### config.mk
export PLATFORM = ihp-sg13g2
export DESIGN_NAME = hazard_sched_flat
export DESIGN_NICKNAME = d
export VERILOG_FILES = /design/src/rtl/hazard_sched_pkg.sv /design/src/rtl/hazard_sched_if.sv /design/src/rtl/hazard_sb_entry.sv /design/src/rtl/hazard_sched.sv /design/src/flat_wrapper.sv
export SDC_FILE = /design/constraint.sdc
export NUM_CORES = 1
export LEC_CHECK = 0
export ABC_CLOCK_PERIOD_IN_PS = 1700
export BUFFER_PORTS_ARGS = -buffer_cell sg13g2_buf_4
export CORE_MARGIN = 20
export CORE_UTILIZATION = 30
export CTS_CLUSTER_DIAMETER = 120
export DETAILED_ROUTE_END_ITERATION = 6
export GPL_ROUTABILITY_DRIVEN = 0
export PLACE_DENSITY_LB_ADDON = 0.1
export RECOVER_POWER = 50
export SETUP_SLACK_MARGIN = 0.3
export SLEW_MARGIN = 10
export SYNTH_ARGS = -nofsm -noshare
export SYNTH_HDL_FRONTEND = slang
export SYNTH_SLANG_ARGS = --single-unit
### constraint.sdc
create_clock -name clk -period 1.7 [get_ports clk]
set_input_delay 0.34 -clock clk [delete_from_list [all_inputs] [get_ports clk]]
set_output_delay 0.34 -clock clk [all_outputs]
set_load 0.05 [all_outputs]
### src/rtl/hazard_sched_pkg.sv
// Shared types for the hazard scheduler: the scoreboard entry layout, the control FSM
// states and the register-match rule used by every scoreboard slot.
package hazard_sched_pkg;

    localparam int REG_FILE_ADDR_LEN = 4;

    typedef struct packed {
        logic                         v;
        logic                         wb_en;
        logic                         mem_r_en;
        logic [REG_FILE_ADDR_LEN-1:0] dest;
    } sb_entry_t;

    typedef enum logic [1:0] {
        ST_RUN   = 2'd0,
        ST_STALL = 2'd1,
        ST_FLUSH = 2'd2
    } sched_state_e;

    // Register 0 is hardwired to zero, so a write to it never creates a dependency.
    function automatic logic entry_match(sb_entry_t e, logic [REG_FILE_ADDR_LEN-1:0] s);
        return e.v & e.wb_en & (e.dest == s) & (s != '0);
    endfunction

endpackage

### src/rtl/hazard_sched_if.sv
// Decode-side bundle for the hazard scheduler: the decode instruction description going in,
// stall/flush control and debug counters coming out.
interface hazard_sched_if #(
    parameter int REG_ADDR_W = 4,
    parameter int CNT_W      = 16
);
    logic                  id_valid;
    logic [REG_ADDR_W-1:0] src1;
    logic [REG_ADDR_W-1:0] src2;
    logic                  use_src1;
    logic                  use_src2;
    logic [REG_ADDR_W-1:0] id_dest;
    logic                  id_wb_en;
    logic                  id_mem_r_en;
    logic                  br_taken;
    logic                  jump_en;
    logic                  fwd_en;

    logic                  hazard_detected;
    logic                  pc_freeze;
    logic                  if_id_flush;
    logic [CNT_W-1:0]      stall_cnt;
    logic [CNT_W-1:0]      flush_cnt;
    logic                  wdog_err;

    modport master (
        output id_valid, src1, src2, use_src1, use_src2, id_dest, id_wb_en, id_mem_r_en,
               br_taken, jump_en, fwd_en,
        input  hazard_detected, pc_freeze, if_id_flush, stall_cnt, flush_cnt, wdog_err
    );

    modport slave (
        input  id_valid, src1, src2, use_src1, use_src2, id_dest, id_wb_en, id_mem_r_en,
               br_taken, jump_en, fwd_en,
        output hazard_detected, pc_freeze, if_id_flush, stall_cnt, flush_cnt, wdog_err
    );

endinterface

### src/rtl/hazard_sb_entry.sv
// One scoreboard slot: holds an in-flight instruction's write-back target and reports,
// combinationally, whether either decode source depends on it.
module hazard_sb_entry
    import hazard_sched_pkg::*;
(
    input  logic                         clk,
    input  logic                         rst,
    input  sb_entry_t                    entry_d_i,
    input  logic [REG_FILE_ADDR_LEN-1:0] src1_i,
    input  logic [REG_FILE_ADDR_LEN-1:0] src2_i,
    output sb_entry_t                    entry_q_o,
    output logic                         match1_o,
    output logic                         match2_o
);

    sb_entry_t entry_q;

    // NOTE: the slot is reset rather than left to flush out; a stale valid bit after reset
    // would stall decode on garbage.
    // NOTE: non-blocking assignment so every pipeline register samples the same pre-edge values.
    always_ff @(posedge clk or negedge rst) begin
        if (!rst) begin
            entry_q <= '0;
        end else begin
            entry_q <= entry_d_i;
        end
    end

    assign entry_q_o = entry_q;
    assign match1_o  = entry_match(entry_q, src1_i);
    assign match2_o  = entry_match(entry_q, src2_i);

endmodule

### src/rtl/hazard_sched.sv
// Pipeline hazard scheduler: two-slot RAW scoreboard driving stall/freeze/flush for decode,
// plus saturating stall/flush counters and a consecutive-stall watchdog.
module hazard_sched
    import hazard_sched_pkg::*;
#(
    parameter int REG_ADDR_W = REG_FILE_ADDR_LEN,
    parameter int CNT_W      = 16,
    parameter int MAX_STALL  = 4
) (
    input logic           clk,
    input logic           rst,
    hazard_sched_if.slave bus
);

    localparam int               RUN_W     = $clog2(MAX_STALL + 1);
    localparam logic [RUN_W-1:0] RUN_LIMIT = RUN_W'(MAX_STALL);

    logic [REG_ADDR_W-1:0] src1;
    logic [REG_ADDR_W-1:0] src2;
    sb_entry_t             exe_d;
    sb_entry_t             exe_q;
    sb_entry_t             mem_q_unused;
    logic                  exe_m1, exe_m2, mem_m1, mem_m2;
    logic                  raw_exe, raw_mem, hazard, flush;

    sched_state_e          state_q, state_d;
    logic [RUN_W-1:0]      run_q, run_d;
    logic [CNT_W-1:0]      stall_cnt_q, stall_cnt_d;
    logic [CNT_W-1:0]      flush_cnt_q, flush_cnt_d;
    logic                  wdog_q, wdog_d;

    assign src1 = bus.src1;
    assign src2 = bus.src2;

    // A stalled instruction stays in decode, so EXE receives a bubble instead of it.
    always_comb begin
        // NOTE: default every always_comb output first so no path can infer a latch.
        exe_d = '0;
        if (!hazard) begin
            exe_d.v        = bus.id_valid;
            exe_d.wb_en    = bus.id_wb_en;
            exe_d.mem_r_en = bus.id_mem_r_en;
            exe_d.dest     = bus.id_dest;
        end
    end

    hazard_sb_entry u_exe (
        .clk       (clk),
        .rst       (rst),
        .entry_d_i (exe_d),
        .src1_i    (src1),
        .src2_i    (src2),
        .entry_q_o (exe_q),
        .match1_o  (exe_m1),
        .match2_o  (exe_m2)
    );

    // MEM contributes only through its match outputs; its raw contents are not consumed.
    hazard_sb_entry u_mem (
        .clk       (clk),
        .rst       (rst),
        .entry_d_i (exe_q),
        .src1_i    (src1),
        .src2_i    (src2),
        .entry_q_o (mem_q_unused),
        .match1_o  (mem_m1),
        .match2_o  (mem_m2)
    );

    assign raw_exe = (bus.use_src1 & exe_m1) | (bus.use_src2 & exe_m2);
    assign raw_mem = (bus.use_src1 & mem_m1) | (bus.use_src2 & mem_m2);

    // With forwarding only a load in EXE is too late to bypass; without it any in-flight writer is.
    assign hazard = bus.id_valid &
                    (bus.fwd_en ? (raw_exe & exe_q.mem_r_en) : (raw_exe | raw_mem));
    assign flush  = (bus.br_taken | bus.jump_en) & ~hazard;

    always_comb begin
        state_d = state_q;
        run_d   = run_q;
        unique case (state_q)
            ST_STALL: begin
                if (hazard) begin
                    run_d = (run_q == '1) ? run_q : run_q + RUN_W'(1);
                end else begin
                    state_d = flush ? ST_FLUSH : ST_RUN;
                    run_d   = '0;
                end
            end
            default: begin
                if (hazard) begin
                    state_d = ST_STALL;
                    run_d   = RUN_W'(1);
                end else begin
                    state_d = flush ? ST_FLUSH : ST_RUN;
                    run_d   = '0;
                end
            end
        endcase
    end

    always_comb begin
        stall_cnt_d = stall_cnt_q;
        flush_cnt_d = flush_cnt_q;
        if (hazard && (stall_cnt_q != '1)) stall_cnt_d = stall_cnt_q + CNT_W'(1);
        if (flush && (flush_cnt_q != '1))  flush_cnt_d = flush_cnt_q + CNT_W'(1);
        wdog_d = wdog_q | (run_d >= RUN_LIMIT);
    end

    always_ff @(posedge clk or negedge rst) begin
        if (!rst) begin
            state_q     <= ST_RUN;
            run_q       <= '0;
            stall_cnt_q <= '0;
            flush_cnt_q <= '0;
            wdog_q      <= 1'b0;
        end else begin
            state_q     <= state_d;
            run_q       <= run_d;
            stall_cnt_q <= stall_cnt_d;
            flush_cnt_q <= flush_cnt_d;
            wdog_q      <= wdog_d;
        end
    end

    assign bus.hazard_detected = hazard;
    assign bus.pc_freeze       = hazard;
    assign bus.if_id_flush     = flush;
    assign bus.stall_cnt       = stall_cnt_q;
    assign bus.flush_cnt       = flush_cnt_q;
    assign bus.wdog_err        = wdog_q;

endmodule

### src/flat_wrapper.sv
// flat-port wrapper written by rule: the top's interface ports become plain ports
module hazard_sched_flat import hazard_sched_pkg::*;
#(
    parameter int REG_ADDR_W = REG_FILE_ADDR_LEN,
    parameter int CNT_W      = 16,
    parameter int MAX_STALL  = 4
)
  (clk, rst, bus_id_valid, bus_src1, bus_src2, bus_use_src1, bus_use_src2, bus_id_dest, bus_id_wb_en, bus_id_mem_r_en, bus_br_taken, bus_jump_en, bus_fwd_en, bus_hazard_detected, bus_pc_freeze, bus_if_id_flush, bus_stall_cnt, bus_flush_cnt, bus_wdog_err);
  hazard_sched_if #(.REG_ADDR_W(REG_ADDR_W), .CNT_W(CNT_W)) bus_i ();
  input logic clk;
  input logic rst;
  input wire logic [$bits(bus_i.id_valid)-1:0] bus_id_valid;
  input wire logic [$bits(bus_i.src1)-1:0] bus_src1;
  input wire logic [$bits(bus_i.src2)-1:0] bus_src2;
  input wire logic [$bits(bus_i.use_src1)-1:0] bus_use_src1;
  input wire logic [$bits(bus_i.use_src2)-1:0] bus_use_src2;
  input wire logic [$bits(bus_i.id_dest)-1:0] bus_id_dest;
  input wire logic [$bits(bus_i.id_wb_en)-1:0] bus_id_wb_en;
  input wire logic [$bits(bus_i.id_mem_r_en)-1:0] bus_id_mem_r_en;
  input wire logic [$bits(bus_i.br_taken)-1:0] bus_br_taken;
  input wire logic [$bits(bus_i.jump_en)-1:0] bus_jump_en;
  input wire logic [$bits(bus_i.fwd_en)-1:0] bus_fwd_en;
  output wire logic [$bits(bus_i.hazard_detected)-1:0] bus_hazard_detected;
  output wire logic [$bits(bus_i.pc_freeze)-1:0] bus_pc_freeze;
  output wire logic [$bits(bus_i.if_id_flush)-1:0] bus_if_id_flush;
  output wire logic [$bits(bus_i.stall_cnt)-1:0] bus_stall_cnt;
  output wire logic [$bits(bus_i.flush_cnt)-1:0] bus_flush_cnt;
  output wire logic [$bits(bus_i.wdog_err)-1:0] bus_wdog_err;
  assign bus_i.id_valid = bus_id_valid;
  assign bus_i.src1 = bus_src1;
  assign bus_i.src2 = bus_src2;
  assign bus_i.use_src1 = bus_use_src1;
  assign bus_i.use_src2 = bus_use_src2;
  assign bus_i.id_dest = bus_id_dest;
  assign bus_i.id_wb_en = bus_id_wb_en;
  assign bus_i.id_mem_r_en = bus_id_mem_r_en;
  assign bus_i.br_taken = bus_br_taken;
  assign bus_i.jump_en = bus_jump_en;
  assign bus_i.fwd_en = bus_fwd_en;
  assign bus_hazard_detected = bus_i.hazard_detected;
  assign bus_pc_freeze = bus_i.pc_freeze;
  assign bus_if_id_flush = bus_i.if_id_flush;
  assign bus_stall_cnt = bus_i.stall_cnt;
  assign bus_flush_cnt = bus_i.flush_cnt;
  assign bus_wdog_err = bus_i.wdog_err;
  hazard_sched #(.REG_ADDR_W(REG_ADDR_W), .CNT_W(CNT_W), .MAX_STALL(MAX_STALL)) u_core (.clk(clk), .rst(rst), .bus(bus_i));
endmodule
; Word-level counts from Yosys, hierarchy flattened
; Cells that the tools add are included.
[classes]
addsub = 3
magnitude_cmp = 1
eq_ne = 9
mux = 10
bitwise = 23
reduce_logical = 4
[op_table]
columns = cell, n
row1 = $add A16 B1 Y16 const B, 2
row2 = $ne A16 B16 Y1 const B, 2
row3 = $and A1 B1 Y1, 17
row4 = $eq A4 B4 Y1, 4
row5 = $mux W3, 3
row6 = $mux W2, 4
row7 = $reduce_bool A4 Y1, 2
row8 = $mux W7, 1
row9 = $or A1 B1 Y1, 5
row10 = $add A3 B1 Y3 const B, 1
row11 = $eq A3 B3 Y1 const B, 1
row12 = $ge A3 B3 Y1 const B, 1
row13 = $eq A2 B1 Y1 const B, 1
row14 = $logic_and A1 B1 Y1, 2
row15 = $mux W1, 2
row16 = $ne A2 B2 Y1 const B, 1
row17 = $not A1 Y1, 1
[word_totals]
reg_bits = 51
out_inout_bits = 36
word_cells = 62

; Longest topological paths before layout
; Gate-level depths: netlist of the first run.
[depth]
word_depth = 13
ltp_mapped = 9
mapped_depth_nobuf = 8

; Cells and area by module
; Synthesis of the first run repeated with hierarchy kept, for this count alone.
[hier_totals]
cells_unflattened = 222
area_unflattened_um2 = 4379.9
[by_module_without_submodules]
columns = module, instances, cells_per_inst, area_per_inst_um2, seq_area_each_um2
row1 = hazard_sched, 1, 176, 3316.6, 1861.6
row2 = hazard_sb_entry, 2, 23, 531.6, 342.9

; Least setup slack after synthesis of the first run
; No wires, ideal clock.
[synth_path]
kind = input to output
from = input port bus_src1[0]
to = output port bus_if_id_flush
arrival_time_ps = 1310
path_slack_ps = 50
cell_stages = 8
cell_sequence = nor4_2 -> nor4_1 -> a22oi_1 -> nand2_2 -> nand2_2 -> inv_4 -> buf_8 -> nor2_1
[synth_between]
elab_chain_cells = 10
elab_cells_between_ends = 17
classes_between = eq/ne: 2 / mux: 1 / bitwise: 13 / reduce/logical: 1
[synth_rtl]
columns = element, line
row1 = "start, declared", flat_wrapper.sv:13  ; input wire logic [$bits(bus_i.src1)-1:0] bus_src1;
row2 = $eq A4 B4 Y1, hazard_sched_pkg.sv:22  ; return e.v & e.wb_en & (e.dest == s) & (s != '0);
row3 = $and A1 B1 Y1 (2 in series), hazard_sched_pkg.sv:22
row4 = $and A1 B1 Y1 (on tied branches), "hazard_sched.sv:70, hazard_sched.sv:71"
row5 = $or A1 B1 Y1 (on tied branches), "hazard_sched.sv:70, hazard_sched.sv:71"
row6 = $or A1 B1 Y1 / $and A1 B1 Y1 (equally long branches), hazard_sched.sv:75  ; (bus.fwd_en ? (raw_exe & exe_q.mem_r_en) : (raw_exe | raw_mem));
row7 = $mux W1 *, hazard_sched.sv:75
row8 = $and A1 B1 Y1 *, hazard_sched.sv:74  ; assign hazard = bus.id_valid &
row9 = $not A1 Y1 *, hazard_sched.sv:76  ; assign flush = (bus.br_taken | bus.jump_en) & ~hazard;
row10 = $and A1 B1 Y1 *, hazard_sched.sv:76
row11 = "end, declared", flat_wrapper.sv:25  ; output wire logic [$bits(bus_i.if_id_flush)-1:0] bus_if_id_flush;
; Mark *: on every way between the ends. The rest lies on a longest branch, timed or not.

; Worst setup path after layout of the first run
[layout_path]
from = register u_core.u_exe.entry_q (netlist bit u_core.u_exe.entry_q_o[1])
to = output port bus_hazard_detected
[layout_between]
elab_chain_cells = 8
elab_cells_between_ends = 13
classes_between = eq/ne: 2 / mux: 1 / bitwise: 10
[layout_rtl]
columns = element, line
row1 = "start, declared", hazard_sb_entry.sv:16  ; sb_entry_t entry_q;
row2 = "start signal, assigned", hazard_sb_entry.sv:25  ; entry_q <= entry_d_i;
row3 = $eq A4 B4 Y1, hazard_sched_pkg.sv:22
row4 = $and A1 B1 Y1 (2 in series), hazard_sched_pkg.sv:22
row5 = $and A1 B1 Y1, hazard_sched.sv:70  ; assign raw_exe = (bus.use_src1 & exe_m1) | (bus.use_src2 & exe_m2);
row6 = $or A1 B1 Y1 *, hazard_sched.sv:70
row7 = $or A1 B1 Y1 / $and A1 B1 Y1 (equally long branches), hazard_sched.sv:75
row8 = $mux W1 *, hazard_sched.sv:75
row9 = $and A1 B1 Y1 *, hazard_sched.sv:74
row10 = "end, declared", flat_wrapper.sv:23  ; output wire logic [$bits(bus_i.hazard_detected)-1:0] bus_hazard_detected;
; Marks and branches as above.

==> flow_summary.json, run 1 <==
{
  "die_w_um": 161.9,
  "drv_cap": 0,
  "fin_ws_ps": 184.3,
  "pwr-share-comb_pct": 19.3,
  "worstSetupPathType": "flop to output port",
  "ys_types": 30,
  "switching_share_pct": 23.90,
  "crit_fanout": 4,
  "postLayoutCellArea_um2": 5723,
  "final-max-slew-violation-count": 0,
  "r2r-end": "u_core.bus.flush_cnt[6]$_DFFE_PN0P_",
  "wirelength_um": 8304,
  "path_cells": "xor2_1 -> nor4_2 -> a22oi_1 -> nand2_2 -> nand2_2 -> inv_4 -> buf_16 -> buf_16",
  "grt_pass1_wl_um": 12820,
  "root_buffer": "buf_4",
  "r2r_setup_slack_ps": 300,
  "cts_tree": "done",
  "drc": 0,
  "dr.pass1.iters": 4,
  "slowest_stage": "dfrbpq_1",
  "ant_nets": 0,
  "cts_num_sinks": 51,
  "antenna_found_initial": 0,
  "required_ps": 1360,
  "placed_area_um2": 5401,
  "hold_end": "u_core.u_mem.entry_q_o[6]$_DFF_PN0_",
  "clock_skew_ps": 6.913,
  "r2r_start": "u_core.u_exe.entry_q_o[3]$_DFF_PN0_",
  "clkLatencyLatePin_ps": 230,
  "wl_metal3_um": 3716,
  "tns_ps": 0,
  "rsz0062_at_grt": "true",
  "fp-row-count": 31,
  "hp-start": "u_core.u_exe.entry_q_o[6]$_DFF_PN0_",
  "synthCells": 224,
  "drtIter0Drc": 61,
  "end_kind": "output port",
  "r2r_cells": 11,
  "synth_seq_cells": 51,
  "min_period_over_period_pct": 89.16,
  "critPathLaunchType": "flop",
  "h-tree-depth": 3,
  "die_height_um": 161.9,
  "hold_viol_final": 0,
  "p_int_uw": 2206,
  "numCtsBuffers": 9,
  "fanout_violations": 0,
  "wire_per_inst_um": 26.20,
  "cts.path.max_buffers": 2,
  "syn-num-nets": 246,
  "core_um2": 14230,
  "path_clk_slew_ps": 50,
  "start_util_pct": 31.33,
  "dp_hpwl_um": 6367,
  "post-place-ws_ps": 60.76,
  "power_density_nw_per_um2": 506.8,
  "dr_total_vias": 1802,
  "setup_viol": 0,
  "track_usage_pct": 4.389,
  "critPathBufInv": 3,
  "grt_pass1_vias": 1913,
  "ys_seq_area_share_pct": 56.04,
  "synth_area_per_cell_um2": 19.90,
  "port-buffer-count": 57,
  "p_clk_share_pct": 16.2,
  "tap_cells": 0,
  "wl_metal4_um": 47,
  "ys_warn_count": 1,
  "peakVddDrop_v": 0.005365,
  "leakagePower_uw": 0.5634,
  "critPathTopFamily": "simple AND/OR/NAND/NOR gates",
  "hold_depth": 0,
  "p_seq_share_pct": 64.5,
  "status": "finished clean",
  "tightest_slew_ps": 276.5,
  "seq_area_um2": 2498,
  "die-area_um2": 26210,
  "drive_gt1_share_pct": 24.61,
  "multiInputGateArea_um2": 1918,
  "grt_max_degree": 9,
  "overflow": 0,
  "final_util_pct": 40.21,
  "fmax_mhz": 659.8,
  "pin_count": 58,
  "num_antenna_cells": 0,
  "fin_crit_ps": 1516,
  "relSlewSlack_pct": 88.97,
  "mostFrequentLayoutCell": "dfrbpq_1",
  "area_growth_pct": 28.37,
  "layout_common_cells": "dfrbpq_1, buf_4, buf_1, xor2_1",
  "fillCellCount": 895,
  "wl_metal2_um": 4539,
  "avgViaCountPerCell": 5.685,
  "fin_nets": 336,
  "critPathArrivalTime_ps": 1180,
  "hp-class": "flop to flop",
  "postCtsHoldBufs": 0,
  "syn_area_um2": 4458,
  "power_switching_uw": 693.2,
  "cp_slowest_stage_delay_ps": 210
}
[per-layer routing]
metal | up-vias | track usage [%] | part of all wire [%]
Metal2 | 789 | 10.93 | 55
Metal5 | - | 0 | 0
Metal1 | 997 | - | -
Metal4 | 0 | 0 | 0.57
Metal3 | 16 | 7.074 | 45
[worst register-to-register path, delay by kind of cell (launching register included)]
kind            cells  stage delay [ps]
flops               1              220
compound gates      1              110
simple gates        4              340
xor+xnor            2              260
buf+inv             4              350
[cell families (layout without fill, tap and decap cells)]
| group | Yosys count | after routing | share of synthesized area (%) |
|---|---|---|---|
| multiplexers | 4 | 4 | 1.628 |
| XOR/XNOR | 41 | 41 | 13.35 |
| AND/OR/NAND/NOR | 99 | 99 | 23.53 |
| AO/OA/AOI/OAI | 9 | 9 | 2.074 |
| flip-flops | 51 | 51 | 56.04 |
| buffers and inverters | 20 | 113 | 3.378 |
[worst max path at each step]
stage	startpoint	endpoint	slack [ps]	depth (start not counted)
2_1_floorplan	bus_src2[0]	bus_if_id_flush	220	8
3_3_place_gp	bus_src1[3]	bus_pc_freeze	50	9
3_5_place_dp	bus_src1[3]	bus_hazard_detected	60	9
4_1_cts	u_core.u_exe.entry_q_o[1]$_DFF_PN0_	bus_pc_freeze	170	8
5_1_grt	u_core.u_exe.entry_q_o[1]$_DFF_PN0_	bus_if_id_flush	60	8
6_report	u_core.u_exe.entry_q_o[1]$_DFF_PN0_	bus_hazard_detected	180	8
[final cells by class]
class                   instances  share of cell area, %
clock buffers                   9                  2.283
repair buffers                 86                  18.74
flip-flops and latches         51                  43.66
multi-input cells             153                  33.51
clock inverters                 5                 0.4756
inverters                      13                  1.332
[cells in the mapped netlist (all sizes together)]
cell	number	area, µm²
dfrbpq	51	2498
xor2	24	348.4
xnor2	17	246.8
nand4	15	163.3
nor4	15	217.7
inv	13	76.20
nor3	10	97.98
and2	9	81.65
nand2	9	72.58
nand2b	9	81.65
buf	7	74.39
nor2b	7	63.50
and4	6	87.09
nor2	6	43.55
a21oi	4	36.29
mux2	4	72.58
nand3	4	36.29
nand3b	3	38.10
or2	3	27.22
a21o	2	25.40
a22oi	2	21.70
and3	2	25.40
o21ai	1	9.072
or3	1	12.70
[power groups by stage]
stage               sequential (µW)  clock [µW]  combinational [µW]
floorplan                      2070           0                 162
global placement               1900           0                 583
detailed placement             1900           0                 588
CTS                            1880         492                 596
global route                   1880         537                 600
finish                         1870         470                 561
[stage by stage]
step | total power [µW] | std cells | hold WS, ps
after floorplan | 2231 | 224 | 193.1
after CTS | 2964 | 314 | 211.0
after global placement | 2482 | 295 | 200.0
final | 2900 | 317 | 210.7
after global routing | 3022 | 317 | 219.2
after detailed placement | 2484 | 295 | 198.0
[state kept, by name, indices dropped and copies added, names as in the netlist]
register                cells
u_core.bus.flush_cnt       16
u_core.bus.stall_cnt       16
u_core.u_exe.entry_q_o      7
u_core.u_mem.entry_q_o      6
u_core.run_q                3
u_core.state_q              2
u_core.bus.wdog_err         1
[repair_timing]
| action | CTS | global route |
|---|---|---|
| pin swaps | 7 | 14 |
| endpoints found under the setup margin | 8 | 22 |
| setup buffers | 5 | 3 |
| resized for setup | 11 | 11 |
Note: power is estimated with default switching activity, not from simulation.
==> run 2: changes to the inputs <==
--- a/config.mk
+++ b/config.mk
@@ -9,6 +9,7 @@
 export BUFFER_PORTS_ARGS = -buffer_cell sg13g2_buf_4
 export CORE_MARGIN = 20
 export CORE_UTILIZATION = 30
+export CTS_BUF_LIST = sg13g2_buf_16
 export CTS_CLUSTER_DIAMETER = 120
 export DETAILED_ROUTE_END_ITERATION = 6
 export GPL_ROUTABILITY_DRIVEN = 0
==> run 2 against run 1 <==
Compared with the run above:
- combinational power is 4.3% higher
- worst hold slack worse by 5.3 ps
- critical path depth is 2 higher
- worst setup slack better by 17 ps
- count of clock-buffer cells in the layout stayed put
- register-to-register slack hardly changed
- flip-flop and latch count stayed put
- critical endpoint unchanged
==> flow_summary.json, run 2 (same netlist as run 1, synthesis figures left out) <==
{
  "status": "finished clean",
  "antenna_found_initial": 0,
  "multiInputGateArea_um2": 1925,
  "core_um2": 14230,
  "cpMostUsedCell": "buf_16",
  "dr.pass1.iters": 3,
  "setup_viol": 0,
  "r2r_cells": 14,
  "drc": 0,
  "placed_area_um2": 5401,
  "dp_hpwl_um": 6367,
  "hold_viol_final": 0,
  "numCtsBuffers": 9,
  "hp-class": "flop to flop",
  "die-area_um2": 26210,
  "grt_max_degree": 9,
  "cts_num_sinks": 51,
  "leakagePower_uw": 0.5477,
  "drtIter0Drc": 61,
  "rsz0062_at_grt": "true",
  "h-tree-depth": 3,
  "die_height_um": 161.9,
  "hold_depth": 0,
  "power_density_nw_per_um2": 580.5,
  "clkLatencyLatePin_ps": 160,
  "worstSetupPathType": "input pin to output port",
  "die_w_um": 161.9,
  "peakVddDrop_v": 0.007818,
  "overflow": 0,
  "grt_pass1_vias": 1949,
  "tightest_slew_ps": 277.4,
  "fillCellCount": 862,
  "drv_cap": 0,
  "crit_fanout": 4,
  "critPathArrivalTime_ps": 1160,
  "path_clk_slew_ps": 20,
  "mostFrequentLayoutCell": "dfrbpq_1",
  "slowest_stage": "nor3_1",
  "avgViaCountPerCell": 5.675,
  "cts.path.max_buffers": 2,
  "cp_slowest_stage_delay_ps": 140,
  "start_util_pct": 31.33,
  "ant_nets": 0,
  "dr_total_vias": 1833,
  "relSlewSlack_pct": 88.94,
  "final-max-slew-violation-count": 0,
  "layout_common_cells": "dfrbpq_1, buf_1, buf_4, xor2_1",
  "num_antenna_cells": 0,
  "fmax_mhz": 667.4,
  "postLayoutCellArea_um2": 6205,
  "wire_per_inst_um": 25.70,
  "wirelength_um": 8302,
  "drive_gt1_share_pct": 26.01,
  "area_growth_pct": 39.19,
  "end_kind": "output port",
  "root_buffer": "buf_16",
  "hold_slack_ps": 205.5,
  "r2r_setup_slack_ps": 290,
  "grt_pass1_wl_um": 12870,
  "clock_skew_ps": 1.706,
  "critPathLaunchType": "input pin",
  "fin_crit_ps": 1498,
  "seq_area_um2": 2498,
  "tap_cells": 0,
  "min_period_over_period_pct": 88.14,
  "port-buffer-count": 57,
  "fin_nets": 342,
  "total_power_uw": 3602,
  "fp-row-count": 31,
  "cts_tree": "done",
  "pin_count": 58,
  "tns_ps": 0,
  "path_cells": "buf_16 -> buf_2 -> xor2_1 -> nor3_1 -> a22oi_1 -> nand2_2 -> nand2_2 -> inv_4 -> buf_16 -> buf_16",
  "fanout_violations": 0,
  "required_ps": 1360,
  "track_usage_pct": 4.397
}
[run 2: changes by cell type in the layout (fill, tap and decap cells not counted), sizes merged]
cell  before  now
buf       95  101
[run 2: worst paths after layout]
path,from,to
hold / removal,u_core.u_exe.entry_q_o[6]$_DFF_PN0_,u_core.u_mem.entry_q_o[6]$_DFF_PN0_
max in group asynchronous,rst,u_core.bus.flush_cnt[1]$_DFFE_PN0P_
min in group asynchronous,rst,u_core.bus.stall_cnt[14]$_DFFE_PN0P_
setup reg to reg,u_core.u_exe.entry_q_o[1]$_DFF_PN0_,u_core.bus.flush_cnt[15]$_DFFE_PN0P_
setup / recovery,bus_src1[2],bus_hazard_detected
hold reg to reg,u_core.u_exe.entry_q_o[6]$_DFF_PN0_,u_core.u_mem.entry_q_o[6]$_DFF_PN0_
[run 2: final cells by class]
type	count	share of cell area, %
clock inverter	5	0.4386
sequential	51	40.26
inverter	13	1.228
timing repair buffer	92	20.47
clock buffer	9	6.579
multi-input combinational	153	31.02
[run 2: per-layer routing]
layer,up-vias,track usage [%],routed length (µm)
Metal3,2,7.061,3778
Metal5,-,0,0
Metal2,819,10.98,4522
Metal4,0,0,1
Metal1,1012,-,-
[run 2: critical path: cells and delay by family]
family	cells	cell delay [ps]
compound gates	1	90
simple gates	3	260
xor+xnor	1	110
buf+inv	5	360
[run 2: where the power goes]
group / internal (µW) / switching (µW) / total, µW
logic: 235 / 350 / 585
clock network: 778 / 360 / 1140
registers: 1800 / 81.8 / 1880
[run 2: timing repair]
action,4_1_cts,5_1_grt
pin swaps,11,18
endpoints found under the setup margin,12,29
hold buffers,0,0
gates resized for setup,20,15
setup buffers,12,2
[run 2: per-stage QoR]
| step | cells | util (%) | setup WS [ps] |
|---|---|---|---|
| after detailed placement | 295 | 37.96 | 60.76 |
| final | 323 | 43.61 | 201.7 |
| after CTS | 321 | 43.26 | 207.5 |
| after floorplan | 224 | - | 215.1 |
| after global placement | 295 | 37.96 | 54.62 |
| after global routing | 323 | 43.61 | 131.6 |
